**src/rtl/aes_ctrl_pkg.sv**
```systemverilog
// ============================================================================
// Module      : aes_ctrl_pkg
// Description : Shared encodings for the AES round controller: FSM states,
//               key length codes, round-type codes and round counts.
// Revision    : 1.0 - initial release
// ============================================================================
`default_nettype none

package aes_ctrl_pkg;

    typedef logic [2:0] state_t;

    localparam state_t S_IDLE    = 3'd0;
    localparam state_t S_KEYWAIT = 3'd1;
    localparam state_t S_LOAD    = 3'd2;
    localparam state_t S_ROUND   = 3'd3;
    localparam state_t S_LAST    = 3'd4;
    localparam state_t S_DONE    = 3'd5;

    localparam logic [1:0] KL_128  = 2'b00;
    localparam logic [1:0] KL_192  = 2'b01;
    localparam logic [1:0] KL_256  = 2'b10;
    localparam logic [1:0] KL_RSVD = 2'b11;

    localparam logic [1:0] RT_INIT  = 2'b00;
    localparam logic [1:0] RT_MID   = 2'b01;
    localparam logic [1:0] RT_FINAL = 2'b10;
    localparam logic [1:0] RT_DONE  = 2'b11;

    localparam logic [3:0] NR_128 = 4'd10;
    localparam logic [3:0] NR_192 = 4'd12;
    localparam logic [3:0] NR_256 = 4'd14;

    function automatic logic [3:0] nr_of(input logic [1:0] kl);
        case (kl)
            KL_192:  nr_of = NR_192;
            KL_256:  nr_of = NR_256;
            default: nr_of = NR_128;
        endcase
    endfunction

endpackage

`default_nettype wire

```
**src/rtl/aes_round_cnt.sv**
```systemverilog
// ============================================================================
// Module      : aes_round_cnt
// Description : Round index counter with load, up/down step, hold and a
//               terminal-value compare.
// Revision    : 1.0 - initial release
// ============================================================================
`default_nettype none

module aes_round_cnt #(
    parameter int W = 4
) (
    input  logic         clk,
    input  logic         rst,
    input  logic         load,
    input  logic [W-1:0] load_val,
    input  logic         en,
    input  logic         down,
    input  logic [W-1:0] term_val,
    output logic [W-1:0] cnt,
    output logic         at_term
);

    logic [W-1:0] cnt_q;
    logic [W-1:0] cnt_d;

    always_comb begin
        cnt_d = cnt_q;
        if (load) begin
            cnt_d = load_val;
        end else if (en) begin
            cnt_d = down ? (cnt_q - W'(1)) : (cnt_q + W'(1));
        end
    end

    always_ff @(posedge clk) begin
        if (rst) begin
            cnt_q <= '0;
        end else begin
            cnt_q <= cnt_d;
        end
    end

    assign cnt     = cnt_q;
    assign at_term = (cnt_q == term_val);

endmodule

`default_nettype wire

```
**src/rtl/aes_round_ctrl.sv**
```systemverilog
// ============================================================================
// Module      : aes_round_ctrl
// Description : AES round sequencing FSM. Optional macro AES_DECRYPT_EN adds
//               a decrypt input that makes the round index count down.
// Revision    : 1.0 - initial release
// ============================================================================
`default_nettype none

module aes_round_ctrl #(
    parameter int RIDX_W = 4
) (
    input  logic              clk,
    input  logic              rst,
    input  logic              start,
    input  logic [1:0]        key_len,
`ifdef AES_DECRYPT_EN
    input  logic              decrypt,
`endif
    input  logic              data_stable,
    input  logic              key_ready,
    input  logic              dp_ready,
    input  logic              abort,
    output logic              busy,
    output logic              key_req,
    output logic [1:0]        round_type_sel,
    output logic [RIDX_W-1:0] round_index,
    output logic              finished,
    output logic              cfg_err
);

    import aes_ctrl_pkg::*;

    state_t            state_q, state_d;
    logic [3:0]        nr_q, nr_d;
    logic              dec_q, dec_d;
    logic              cfg_err_q, cfg_err_d;

    logic              w_cnt_load;
    logic [RIDX_W-1:0] w_cnt_load_val;
    logic              w_cnt_en;
    logic [RIDX_W-1:0] w_nr_ext;
    logic [RIDX_W-1:0] w_term_val;
    logic              w_at_term;

    assign w_nr_ext   = RIDX_W'(nr_q);
    // Forward runs stop one short of nr; reverse runs stop at 1 so LAST lands on 0.
    assign w_term_val = dec_q ? RIDX_W'(1) : (w_nr_ext - RIDX_W'(1));

    always_comb begin
        state_d        = state_q;
        nr_d           = nr_q;
        dec_d          = dec_q;
        cfg_err_d      = 1'b0;
        w_cnt_load     = 1'b0;
        w_cnt_load_val = '0;
        w_cnt_en       = 1'b0;

        if (abort && (state_q != S_IDLE)) begin
            state_d    = S_IDLE;
            w_cnt_load = 1'b1;
        end else begin
            case (state_q)
                S_IDLE: begin
                    if (start && data_stable) begin
                        if (key_len == KL_RSVD) begin
                            cfg_err_d = 1'b1;
                        end else begin
                            nr_d    = nr_of(key_len);
`ifdef AES_DECRYPT_EN
                            dec_d   = decrypt;
`else
                            dec_d   = 1'b0;
`endif
                            state_d = S_KEYWAIT;
                        end
                    end
                end
                S_KEYWAIT: begin
                    if (key_ready) begin
                        state_d        = S_LOAD;
                        w_cnt_load     = 1'b1;
                        w_cnt_load_val = dec_q ? w_nr_ext : '0;
                    end
                end
                S_LOAD: begin
                    if (dp_ready) begin
                        state_d  = S_ROUND;
                        w_cnt_en = 1'b1;
                    end
                end
                S_ROUND: begin
                    if (dp_ready) begin
                        w_cnt_en = 1'b1;
                        if (w_at_term) begin
                            state_d = S_LAST;
                        end
                    end
                end
                S_LAST: begin
                    if (dp_ready) begin
                        state_d = S_DONE;
                    end
                end
                S_DONE: begin
                    state_d    = S_IDLE;
                    w_cnt_load = 1'b1;
                end
                default: begin
                    state_d    = S_IDLE;
                    w_cnt_load = 1'b1;
                end
            endcase
        end
    end

    always_ff @(posedge clk) begin
        if (rst) begin
            state_q   <= S_IDLE;
            nr_q      <= NR_128;
            dec_q     <= 1'b0;
            cfg_err_q <= 1'b0;
        end else begin
            state_q   <= state_d;
            nr_q      <= nr_d;
            dec_q     <= dec_d;
            cfg_err_q <= cfg_err_d;
        end
    end

    aes_round_cnt #(
        .W (RIDX_W)
    ) u_round_cnt (
        .clk      (clk),
        .rst      (rst),
        .load     (w_cnt_load),
        .load_val (w_cnt_load_val),
        .en       (w_cnt_en),
        .down     (dec_q),
        .term_val (w_term_val),
        .cnt      (round_index),
        .at_term  (w_at_term)
    );

    always_comb begin
        case (state_q)
            S_ROUND: round_type_sel = RT_MID;
            S_LAST:  round_type_sel = RT_FINAL;
            S_DONE:  round_type_sel = RT_DONE;
            default: round_type_sel = RT_INIT;
        endcase
    end

    assign busy     = (state_q != S_IDLE);
    assign key_req  = (state_q == S_KEYWAIT);
    assign finished = (state_q == S_DONE);
    assign cfg_err  = cfg_err_q;

endmodule

`default_nettype wire

```
**config.mk**
```make
export PLATFORM = asap7
export DESIGN_NAME = aes_round_ctrl
export DESIGN_NICKNAME = d
export VERILOG_FILES = /design/src/rtl/aes_ctrl_pkg.sv /design/src/rtl/aes_round_cnt.sv /design/src/rtl/aes_round_ctrl.sv
export SDC_FILE = /design/constraint.sdc
export NUM_CORES = 1
export LEC_CHECK = 0
export ABC_AREA = 1
export BUFFER_PORTS_ARGS = -buffer_cell BUFx4_ASAP7_75t_R
export CORE_MARGIN = 1
export CORE_UTILIZATION = 50
export CORNER = BC
export CTS_CLUSTER_SIZE = 12
export DETAILED_ROUTE_END_ITERATION = 12
export PLACE_DENSITY = 0.85
export RECOVER_POWER = 100
export SLEW_MARGIN = 20
export SYNTH_ARGS = -nofsm -noshare
export SYNTH_HDL_FRONTEND = slang
export SYNTH_SLANG_ARGS = --single-unit
```
**constraint.sdc**
```tcl
# times in ps, capacitances in fF
create_clock -name clk -period 160 [get_ports clk]
set_input_delay 32 -clock clk [delete_from_list [all_inputs] [get_ports clk]]
set_output_delay 32 -clock clk [all_outputs]
set_load 1 [all_outputs]
```
==> results of run 1 <==
sequential cells by signal, indices dropped and copies added (netlist names):
signal and count:
cfg_err 1, state_q 3, u_round_cnt.cnt 4, nr_q 2
worst max-delay path: stages, from the launching register on:
cell and delay [ps]:
DFFHQNx2 51, NAND2x2 15, NOR2x2 16, INVx5 7, BUFx3 13, BUFx4 17
layout by cell type (no fill, tap or decap), drive strengths merged:
cell / n
AND2: 5
AND3: 6
AND5: 1
AO21: 9
AOI21: 7
AOI22: 1
BUF: 51
DFFHQN: 10
INV: 22
NAND2: 12
NAND3: 4
NOR2: 19
OA21: 2
OA211: 1
OAI21: 10
XOR2: 2
cell type report:
cell class	instances	share of cell area, %
Clock buffer	4	1.77
Inverter	22	6.22
Multi-Input combinational cell	79	46.2
Sequential cell	10	15.6
Tap cell	36	5.53
Timing Repair Buffer	47	24.7
kinds of logic after synthesis:
| kind of cell | Yosys count | share of synthesized area (%) |
|---|---|---|
| buffers and inverters | 25 | 12.0 |
| xor gates and xnor gates | 2 | 2.45 |
| and+or+nand+nor | 47 | 38.3 |
| DFF | 10 | 22.3 |
| AOI/OAI and AO/OA | 30 | 24.9 |
metal layers:
metal | vias to the layer above | global-route usage, % | share of wire (%)
M4 | 14 | 2.25 | 6.4
M3 | 41 | 15.6 | 54
M6 | 0 | 0 | 0
M1 | 457 | - | -
M5 | 0 | 3.07 | 3.8
M2 | 552 | 12.7 | 35
M7 | - | 0 | 0
cell usage after synthesis (4+ instances only):
library cell / number / area, um^2
AND2x2: 5 / 0.437
AND3x1: 4 / 0.350
AO21x1: 7 / 0.612
AOI21x1: 7 / 0.816
DFFHQNx1: 10 / 2.92
INVx1: 13 / 0.569
INVx2: 7 / 0.408
NAND2x1: 10 / 0.875
NAND3x1: 4 / 0.642
NOR2x1: 15 / 1.31
NOR2x2: 4 / 0.583
OAI21x1: 10 / 1.17
per-stage QoR:
step	TNS (ps)	cells	utilization, %	worst slack [ps]
floorplan	-3.10	114	-	-3.10
global placement	-5.90	179	68.7	-2.83
detailed placement	-23.6	179	68.7	-7.01
CTS	-82.7	189	73.6	-22.7
global route	-159	198	77.0	-27.2
finish	-113	198	77.0	-23.5
repair_timing:
item,4_1_cts,5_1_grt
endpoints found under the setup margin,9,13
setup buffers,6,10
pin swaps,4,9
gates resized for setup,10,1
hold buffers,0,0
hold endpoints to repair,0,0
path summary, 6_finish.rpt:
path,end
max,busy
min,u_round_cnt.cnt[3]
max reg2reg,u_round_cnt.cnt[2]
min reg2reg,u_round_cnt.cnt[2]
report_power, final:
group          leakage (nW)  switching, mW  total, mW  internal, mW
sequential             1.74         0.0173      0.141         0.124
clock                 0.217         0.0375     0.0776        0.0402
combinational          12.1          0.275      0.559         0.283
total                  14.1          0.330      0.777         0.448
==> flow_summary_export.csv, run 1 <==
group,metric,value,unit
status,status,"complete, but fails checks",
status,violations,"setup timing",
cts,clkTransAtPathRegs,16,ps
logic_synthesis,syn_area,13.1,um^2
die,rows,18,
routing,avgRoutedWirePerCell,1.34,um
timing,min_period,183,ps
final_layout,final_area,19.0,um^2
routing,vias,1064,
final_layout,ff_latch_area,2.96,um^2
flow_run,drv_cap,0,
global_route,grt_overflow,0,
hold_path,min_path_type,"input pin to flop",
placed_design,dp_hpwl,204,um
routing,drt_iter0_markers,15,
hold_path,hold_start,"rst",
logic_synthesis,ys_ff_latch,10,
global_route,grt_pass1_wl,447,um
final_layout,nNetsFinal,172,
power_and_ir_drop,total_power,0.777,mW
setup_path,startpoint_type,"flop",
setup_path,reg2reg_from,"state_q[1]",
global_route,grt_pass1_vias,1066,
timing,tightest_slew,34.5,ps
cts,cts_tree,"done",
routing,m2Wirelength,94,um
cts,cts_root_buf,"BUFx2",
routing,viasPerCell,5.37,
timing,hold_viol_final,0,
die,ios,19,
setup_path,timing_worst_setup_path_type,"flop to output port",
routing,routed_wl,266,um
timing,finalCritPeriodShare,115,%
setup_path,worstPathRequired,128,ps
timing,final_max_slew_viol_count,0,
cts,clkLatencyLatePin,30,ps
timing,final.setup_skew,1.35,ps
die,die_h,7.12,um
final_layout,multi_input_area,8.78,um^2
routing,wl_m4,17,um
routing,drtPass1Iterations,2,
logic_synthesis,synth_cells,114,
hold_path,min_path_cells,2,
logic_synthesis,synth_cell_types,24,
die,coreArea,24.7,um^2
placed_design,io_buffers,18,
logic_synthesis,syn_nets,123,
setup_path,rr_worst_depth,7,
power_and_ir_drop,p_per_area,41000,nW/um^2
setup_path,end_kind,"output port",
cts,cts_buffers,3,
setup_path,cp_max_fo,4,
placed_design,finalWeightedCongestion,0.495,
timing,fin_hold_ws,12.0,ps
setup_path,critPathLaunch,"state_q[0]",
cts,cts.sinks,10,
global_route,grt_max_degree,7,
routing,drc,0,
die,initial_core_util,53.1,%
logic_synthesis,avgSynthCellArea,0.115,um^2
cts,clockBufferDepth,2,
power_and_ir_drop,ir_worst_vdd,14200,uV
die,die_area,50.7,um^2
final_layout,antenna_cells,0,
logic_synthesis,synth-main-ff-cell,"DFFHQNx1",
cts,cts_max_level,1,
routing,ant_nets,0,
timing,worst_slack,-23.5,ps
power_and_ir_drop,cellLeakagePower,14.1,nW
logic_synthesis,synth_seq_area_share,22.3,%
final_layout,filler_cell_count,139,
setup_path,critPathArrivalTime,151,ps
timing,setup-violations-final,9,
final_layout,drive_gt1_share,51.2,%
logic_synthesis,ys_async_sr_fraction,0,%
setup_path,r2r_slack,-6,ps
global_route,grt.total_usage,6.97,%
die,die_w,7.12,um
routing,wl_m3,144,um
timing,fmax,5.45,GHz
timing,slew_headroom,89.2,%
timing,rsz0062_at_grt,"yes",
placed_design,post_dp_cell_area,17.0,um^2
final_layout,syn2layout_area_growth,45.0,%
logic_synthesis,ys_warn_count,1,
(Power assumes the default switching activity.)
==> run 2, diff against run 1 <==
--- a/config.mk
+++ b/config.mk
@@ -14,6 +14,7 @@
 export DETAILED_ROUTE_END_ITERATION = 12
 export PLACE_DENSITY = 0.85
 export RECOVER_POWER = 100
+export SKIP_CTS_REPAIR_TIMING = 1
 export SLEW_MARGIN = 20
 export SYNTH_ARGS = -nofsm -noshare
 export SYNTH_HDL_FRONTEND = slang
==> run 2 against run 1 <==
The run still ends with setup timing unresolved. Combinational power grew 3%. Largest cell class unchanged. Design area grew 0.46%. Flip-flop and latch count is the same. Worst hold slack gained 0.39 ps. Die area is the same. First-iteration DRC count shrank 87%. Sequential power is essentially flat. Via count grew 1.6%. Critical endpoint is now round_type_sel[0]. Routed wire length grew 1.9%. Non-clock buffer count shrank 3. Worst setup slack lost 0.65 ps. Critical path type unchanged.
==> flow_summary_export.csv, run 2 (same netlist as run 1, synthesis figures left out) <==
group,metric,value,unit
setup_path,path_delay_family,"flip-flops",
routing,ant_nets,0,
timing,tightest_slew,34.3,ps
power_and_ir_drop,ir_worst_vdd,13400,uV
global_route,grt_overflow,0,
final_layout,filler_cell_count,129,
placed_design,finalWeightedCongestion,0.495,
cts,cts.sinks,10,
timing,slew_headroom,89.3,%
routing,drt_iter0_markers,2,
timing,worst_slack,-24.1,ps
global_route,grt_pass1_wl,414,um
timing,fmax,5.43,GHz
setup_path,cp_max_fo,3,
timing,final_max_slew_viol_count,0,
power_and_ir_drop,p_per_area,41800,nW/um^2
final_layout,final_cell_mix,"BUFx3 (19), INVx1 (13), NOR2x1 (13), BUFx4 (13)",
global_route,grt.total_usage,6.31,%
routing,vias,1081,
setup_path,worstPathRequired,128,ps
setup_path,timing_worst_setup_path_type,"flop to output port",
routing,drc,0,
die,ios,19,
cts,clkTransAtPathRegs,17,ps
cts,clockBufferDepth,2,
die,die_h,7.12,um
die,die_w,7.12,um
timing,rsz0062_at_grt,"yes",
final_layout,antenna_cells,0,
placed_design,io_buffers,18,
routing,routed_wl,271,um
setup_path,cp_cell_sequence,"INVx2, BUFx6f, AND3x4, AO21x1, BUFx4f",
die,die_area,50.7,um^2
final_layout,final_cells,195,
die,rows,18,
global_route,grt_pass1_vias,1031,
status,violations,"setup timing",
placed_design,placedCellCount,179,
setup_path,crit_buf_inv,3,
hold_path,min_path_type,"input pin to flop",
power_and_ir_drop,total_power,0.797,mW
status,status,"complete, but fails checks",
power_and_ir_drop,cellLeakagePower,14.3,nW
setup_path,slowest_stage,"DFFHQNx2",
timing,min_period,184,ps
routing,avgRoutedWirePerCell,1.39,um
final_layout,largest_register_ffs,4,
cts,cts_max_level,1,
global_route,grt_max_degree,7,
final_layout,drive_gt1_share,52.2,%
timing,finalCritPeriodShare,115,%
routing,drtPass1Iterations,2,
cts,cts_tree,"done",
final_layout,nNetsFinal,169,
placed_design,dp_hpwl,204,um
final_layout,ff_latch_area,2.96,um^2
die,initial_core_util,53.1,%
final_layout,final_common_cell,"BUFx3",
routing,viasPerCell,5.54,
cts,cts_root_buf,"BUFx2",
cts,clkLatencyLatePin,30,ps
timing,hold_viol_final,0,
timing,final.setup_skew,1.80,ps
final_layout,multi_input_area,8.84,um^2
setup_path,end_kind,"output port",
cts,cts_buffers,3,
final_layout,syn2layout_area_growth,45.7,%
timing,setup-violations-final,11,
setup_path,startpoint_type,"flop",
flow_run,drv_cap,0,
setup_path,critPathMaxStageDelay,52,ps
setup_path,critPathArrivalTime,152,ps
die,coreArea,24.7,um^2
-- run 2: cell count changes in the layout (fill, tap and decap cells not counted) --
| cell | change |
|---|---|
| NOR2x1 | -1 |
| INVx1 | -2 |
| NOR2x2 | +1 |
| BUFx6f | +5 |
| BUFx3 | -6 |
| INVx2 | +2 |
| BUFx4 | -2 |
-- run 2: area by class of cell --
class,instances,share of cell area (%)
flip-flops and latches,10,15.5
multi-input cells,79,46.3
inverters,22,6.35
repair buffers,44,24.5
well taps,36,5.50
clock buffers,4,1.76
-- run 2: final timing paths --
| check | startpoint | to | slack (ps) | cells past startpoint |
|---|---|---|---|---|
| worst max-delay path | state_q[0] | round_type_sel[0] | -24 | 5 |
| worst min-delay path | rst | u_round_cnt.cnt[3] | 12 | 2 |
| worst max register to register | state_q[1] | state_q[2] | -10 | 9 |
| worst min register to register | u_round_cnt.cnt[2] | u_round_cnt.cnt[2] | 52 | 2 |
-- run 2: power breakdown --
| group | total [mW] | switching (mW) | leakage (nW) | internal [mW] |
|---|---|---|---|---|
| clock network | 0.0776 | 0.0374 | 0.217 | 0.0402 |
| logic | 0.577 | 0.279 | 12.3 | 0.298 |
| registers | 0.142 | 0.0184 | 1.74 | 0.124 |
-- run 2: stage by stage --
step                      instance area [um^2]  setup WS, ps  hold WS (ps)  util [%]  TNS (ps)
after global placement                    17.0         -2.83          45.8      68.7     -5.90
after global routing                      19.1         -27.2          12.4      77.3      -158
after floorplan                           13.1         -3.10          26.7         -     -3.10
after detailed placement                  17.0         -7.01          46.1      68.7     -23.6
after CTS                                 17.3         -35.1          12.8      70.1      -114
final                                     19.1         -24.1          12.4      77.3      -121
-- run 2: layer usage --
layer	GRT usage, %	up-vias	wire (um)
M1	-	451	-
M2	12.1	569	92
M3	13.8	46	149
M4	2.00	15	18
M5	2.56	0	12
M6	0	0	0
M7	0	-	0
==> run 3, diff against run 2 <==
--- a/config.mk
+++ b/config.mk
@@ -7,12 +7,11 @@
 export LEC_CHECK = 0
 export ABC_AREA = 1
 export BUFFER_PORTS_ARGS = -buffer_cell BUFx4_ASAP7_75t_R
-export CORE_MARGIN = 1
-export CORE_UTILIZATION = 50
+export CORE_UTILIZATION = 55
 export CORNER = BC
 export CTS_CLUSTER_SIZE = 12
 export DETAILED_ROUTE_END_ITERATION = 12
-export PLACE_DENSITY = 0.85
+export PLACE_DENSITY = 0.88
 export RECOVER_POWER = 100
 export SKIP_CTS_REPAIR_TIMING = 1
 export SLEW_MARGIN = 20
==> constraint.sdc (replaced) <==
# times in ps, capacitances in fF
create_clock -name clk -period 190 [get_ports clk]
set_input_delay 38 -clock clk [delete_from_list [all_inputs] [get_ports clk]]
set_output_delay 38 -clock clk [all_outputs]
set_load 1 [all_outputs]
==> run 3 against run 2 <==
The run now ends clean. Count of clock-buffer cells in the layout shrank 1. Cell count shrank 11%. Combinational power shrank 37%. Non-clock buffer count shrank 19. Register-to-register slack gained 28 ps. Worst hold slack gained 7.5 ps. First-iteration DRC count shrank 50%. Flip-flop and latch count is the same. Clock power shrank 39%. Clock skew grew 0.13 ps.
==> flow_summary_export.csv, run 3 (same netlist as run 1, synthesis figures left out) <==
group,metric,value,unit
cts,cts_max_level,1,
cts,cts.sinks,10,
power_and_ir_drop,ir_worst_vdd,8720,uV
final_layout,syn2layout_area_growth,25.4,%
routing,drc,0,
final_layout,drive_gt1_share,41.0,%
routing,wl_m4,18,um
hold_path,min_path_type,"input pin to flop",
final_layout,ff_latch_area,2.95,um^2
timing,setup-violations-final,0,
final_layout,largest_register_ffs,4,
timing,finalSetupTns,0,ps
routing,drtPass1Iterations,2,
final_layout,antenna_cells,0,
timing,finalCritPeriodShare,98.2,%
die,ios,19,
routing,drt_iter0_markers,1,
timing,final.setup_skew,1.93,ps
global_route,grt_pass1_vias,929,
die,die_w,6.88,um
cts,clkTransAtPathRegs,14,ps
setup_path,critPathArrivalTime,148,ps
status,status,"finished clean",
placed_design,io_buffers,18,
routing,vias,978,
timing,fmax,5.36,GHz
setup_path,end_kind,"output port",
die,coreArea,22.1,um^2
final_layout,multi_input_area,8.60,um^2
final_layout,final_cell_mix,"BUFx4 (18), INVx1 (15), NOR2x1 (15)",
power_and_ir_drop,cellLeakagePower,11.1,nW
flow_run,drv_cap,0,
cts,cts_root_buf,"BUFx2",
routing,m2Wirelength,80,um
setup_path,startpoint_type,"flop",
setup_path,timing_worst_setup_path_type,"flop to output port",
global_route,grt_max_degree,7,
setup_path,worstPathRequired,152,ps
die,initial_core_util,59.4,%
die,die_h,6.88,um
power_and_ir_drop,p_per_area,32500,nW/um^2
final_layout,nNetsFinal,150,
timing,slew_headroom,86.2,%
placed_design,finalWeightedCongestion,0.488,
routing,wl_m3,118,um
final_layout,filler_cell_count,115,
die,rows,17,
cts,cts_tree,"done",
global_route,grt_overflow,0,
timing,final_max_slew_viol_count,0,
setup_path,cp_max_fo,5,
cts,clockBufferDepth,2,
global_route,grt_pass1_wl,363,um
die,die_area,47.3,um^2
final_layout,final_common_cell,"BUFx4",
routing,avgRoutedWirePerCell,1.30,um
routing,ant_nets,0,
routing,routed_wl,225,um
timing,tightest_slew,44.2,ps
global_route,grt.total_usage,5.71,%
cts,clkLatencyLatePin,29,ps
power_and_ir_drop,total_power,0.533,mW
timing,hold_viol_final,0,
routing,viasPerCell,5.65,
cts,cts_buffers,3,
timing,min_period,186,ps
placed_design,dp_hpwl,186,um
==> run 3: cell types whose count changed in the layout (fill, tap and decap cells not counted), sizes merged <==
cell / previous run / this run
BUF: 48 / 28
==> run 3: final cells by class <==
| class | count | area share [%] |
|---|---|---|
| Sequential cell | 10 | 17.9 |
| Clock buffer | 3 | 1.33 |
| Inverter | 22 | 7.19 |
| Tap cell | 34 | 6.04 |
| Multi-Input combinational cell | 79 | 52.4 |
| Timing Repair Buffer | 25 | 15.1 |
==> run 3: power breakdown <==
part	internal, mW	switching, mW
Clock	0.0213	0.0257
Sequential	0.105	0.0200
Combinational	0.164	0.198
Total	0.290	0.244
==> run 3: critical path, stage by stage (launching register included) <==
cell and delay (ps):
DFFHQNx2 54, INVx3 14, AND3x1 22, AO21x1 13, BUFx4 17
==> run 3: metrics by stage <==
stage	utilization [%]	setup slack, ps	cell area (um^2)	hold WS [ps]	std cells
floorplan	-	22.4	13.1	32.7	114
finish	74.4	3.51	16.4	19.9	173
detailed placement	71.2	14.8	15.7	52.0	165
CTS	72.2	-2.99	15.9	20.4	168
global placement	71.2	18.6	15.7	51.4	165
global route	74.4	-0.732	16.4	20.4	173
==> run 3: final timing paths <==
path                            from            endpoint  slack [ps]  cells past startpoint
setup reg to reg          state_q[1]          state_q[2]          18                      8
setup / recovery          state_q[0]   round_type_sel[0]           4                      4
hold / removal                   rst  u_round_cnt.cnt[3]          20                      2
hold reg to reg   u_round_cnt.cnt[2]  u_round_cnt.cnt[2]          50                      2
==> run 3: per-layer routing <==
layer / share of wire [%] / track usage [%] / vias to the layer above
M4: 8.0 / 2.23 / 13
M3: 52 / 12.2 / 42
M1: - / - / 412
M5: 3.1 / 1.75 / 0
M6: 0 / 0 / 0
M7: 0 / 0 / -
M2: 36 / 11.4 / 511
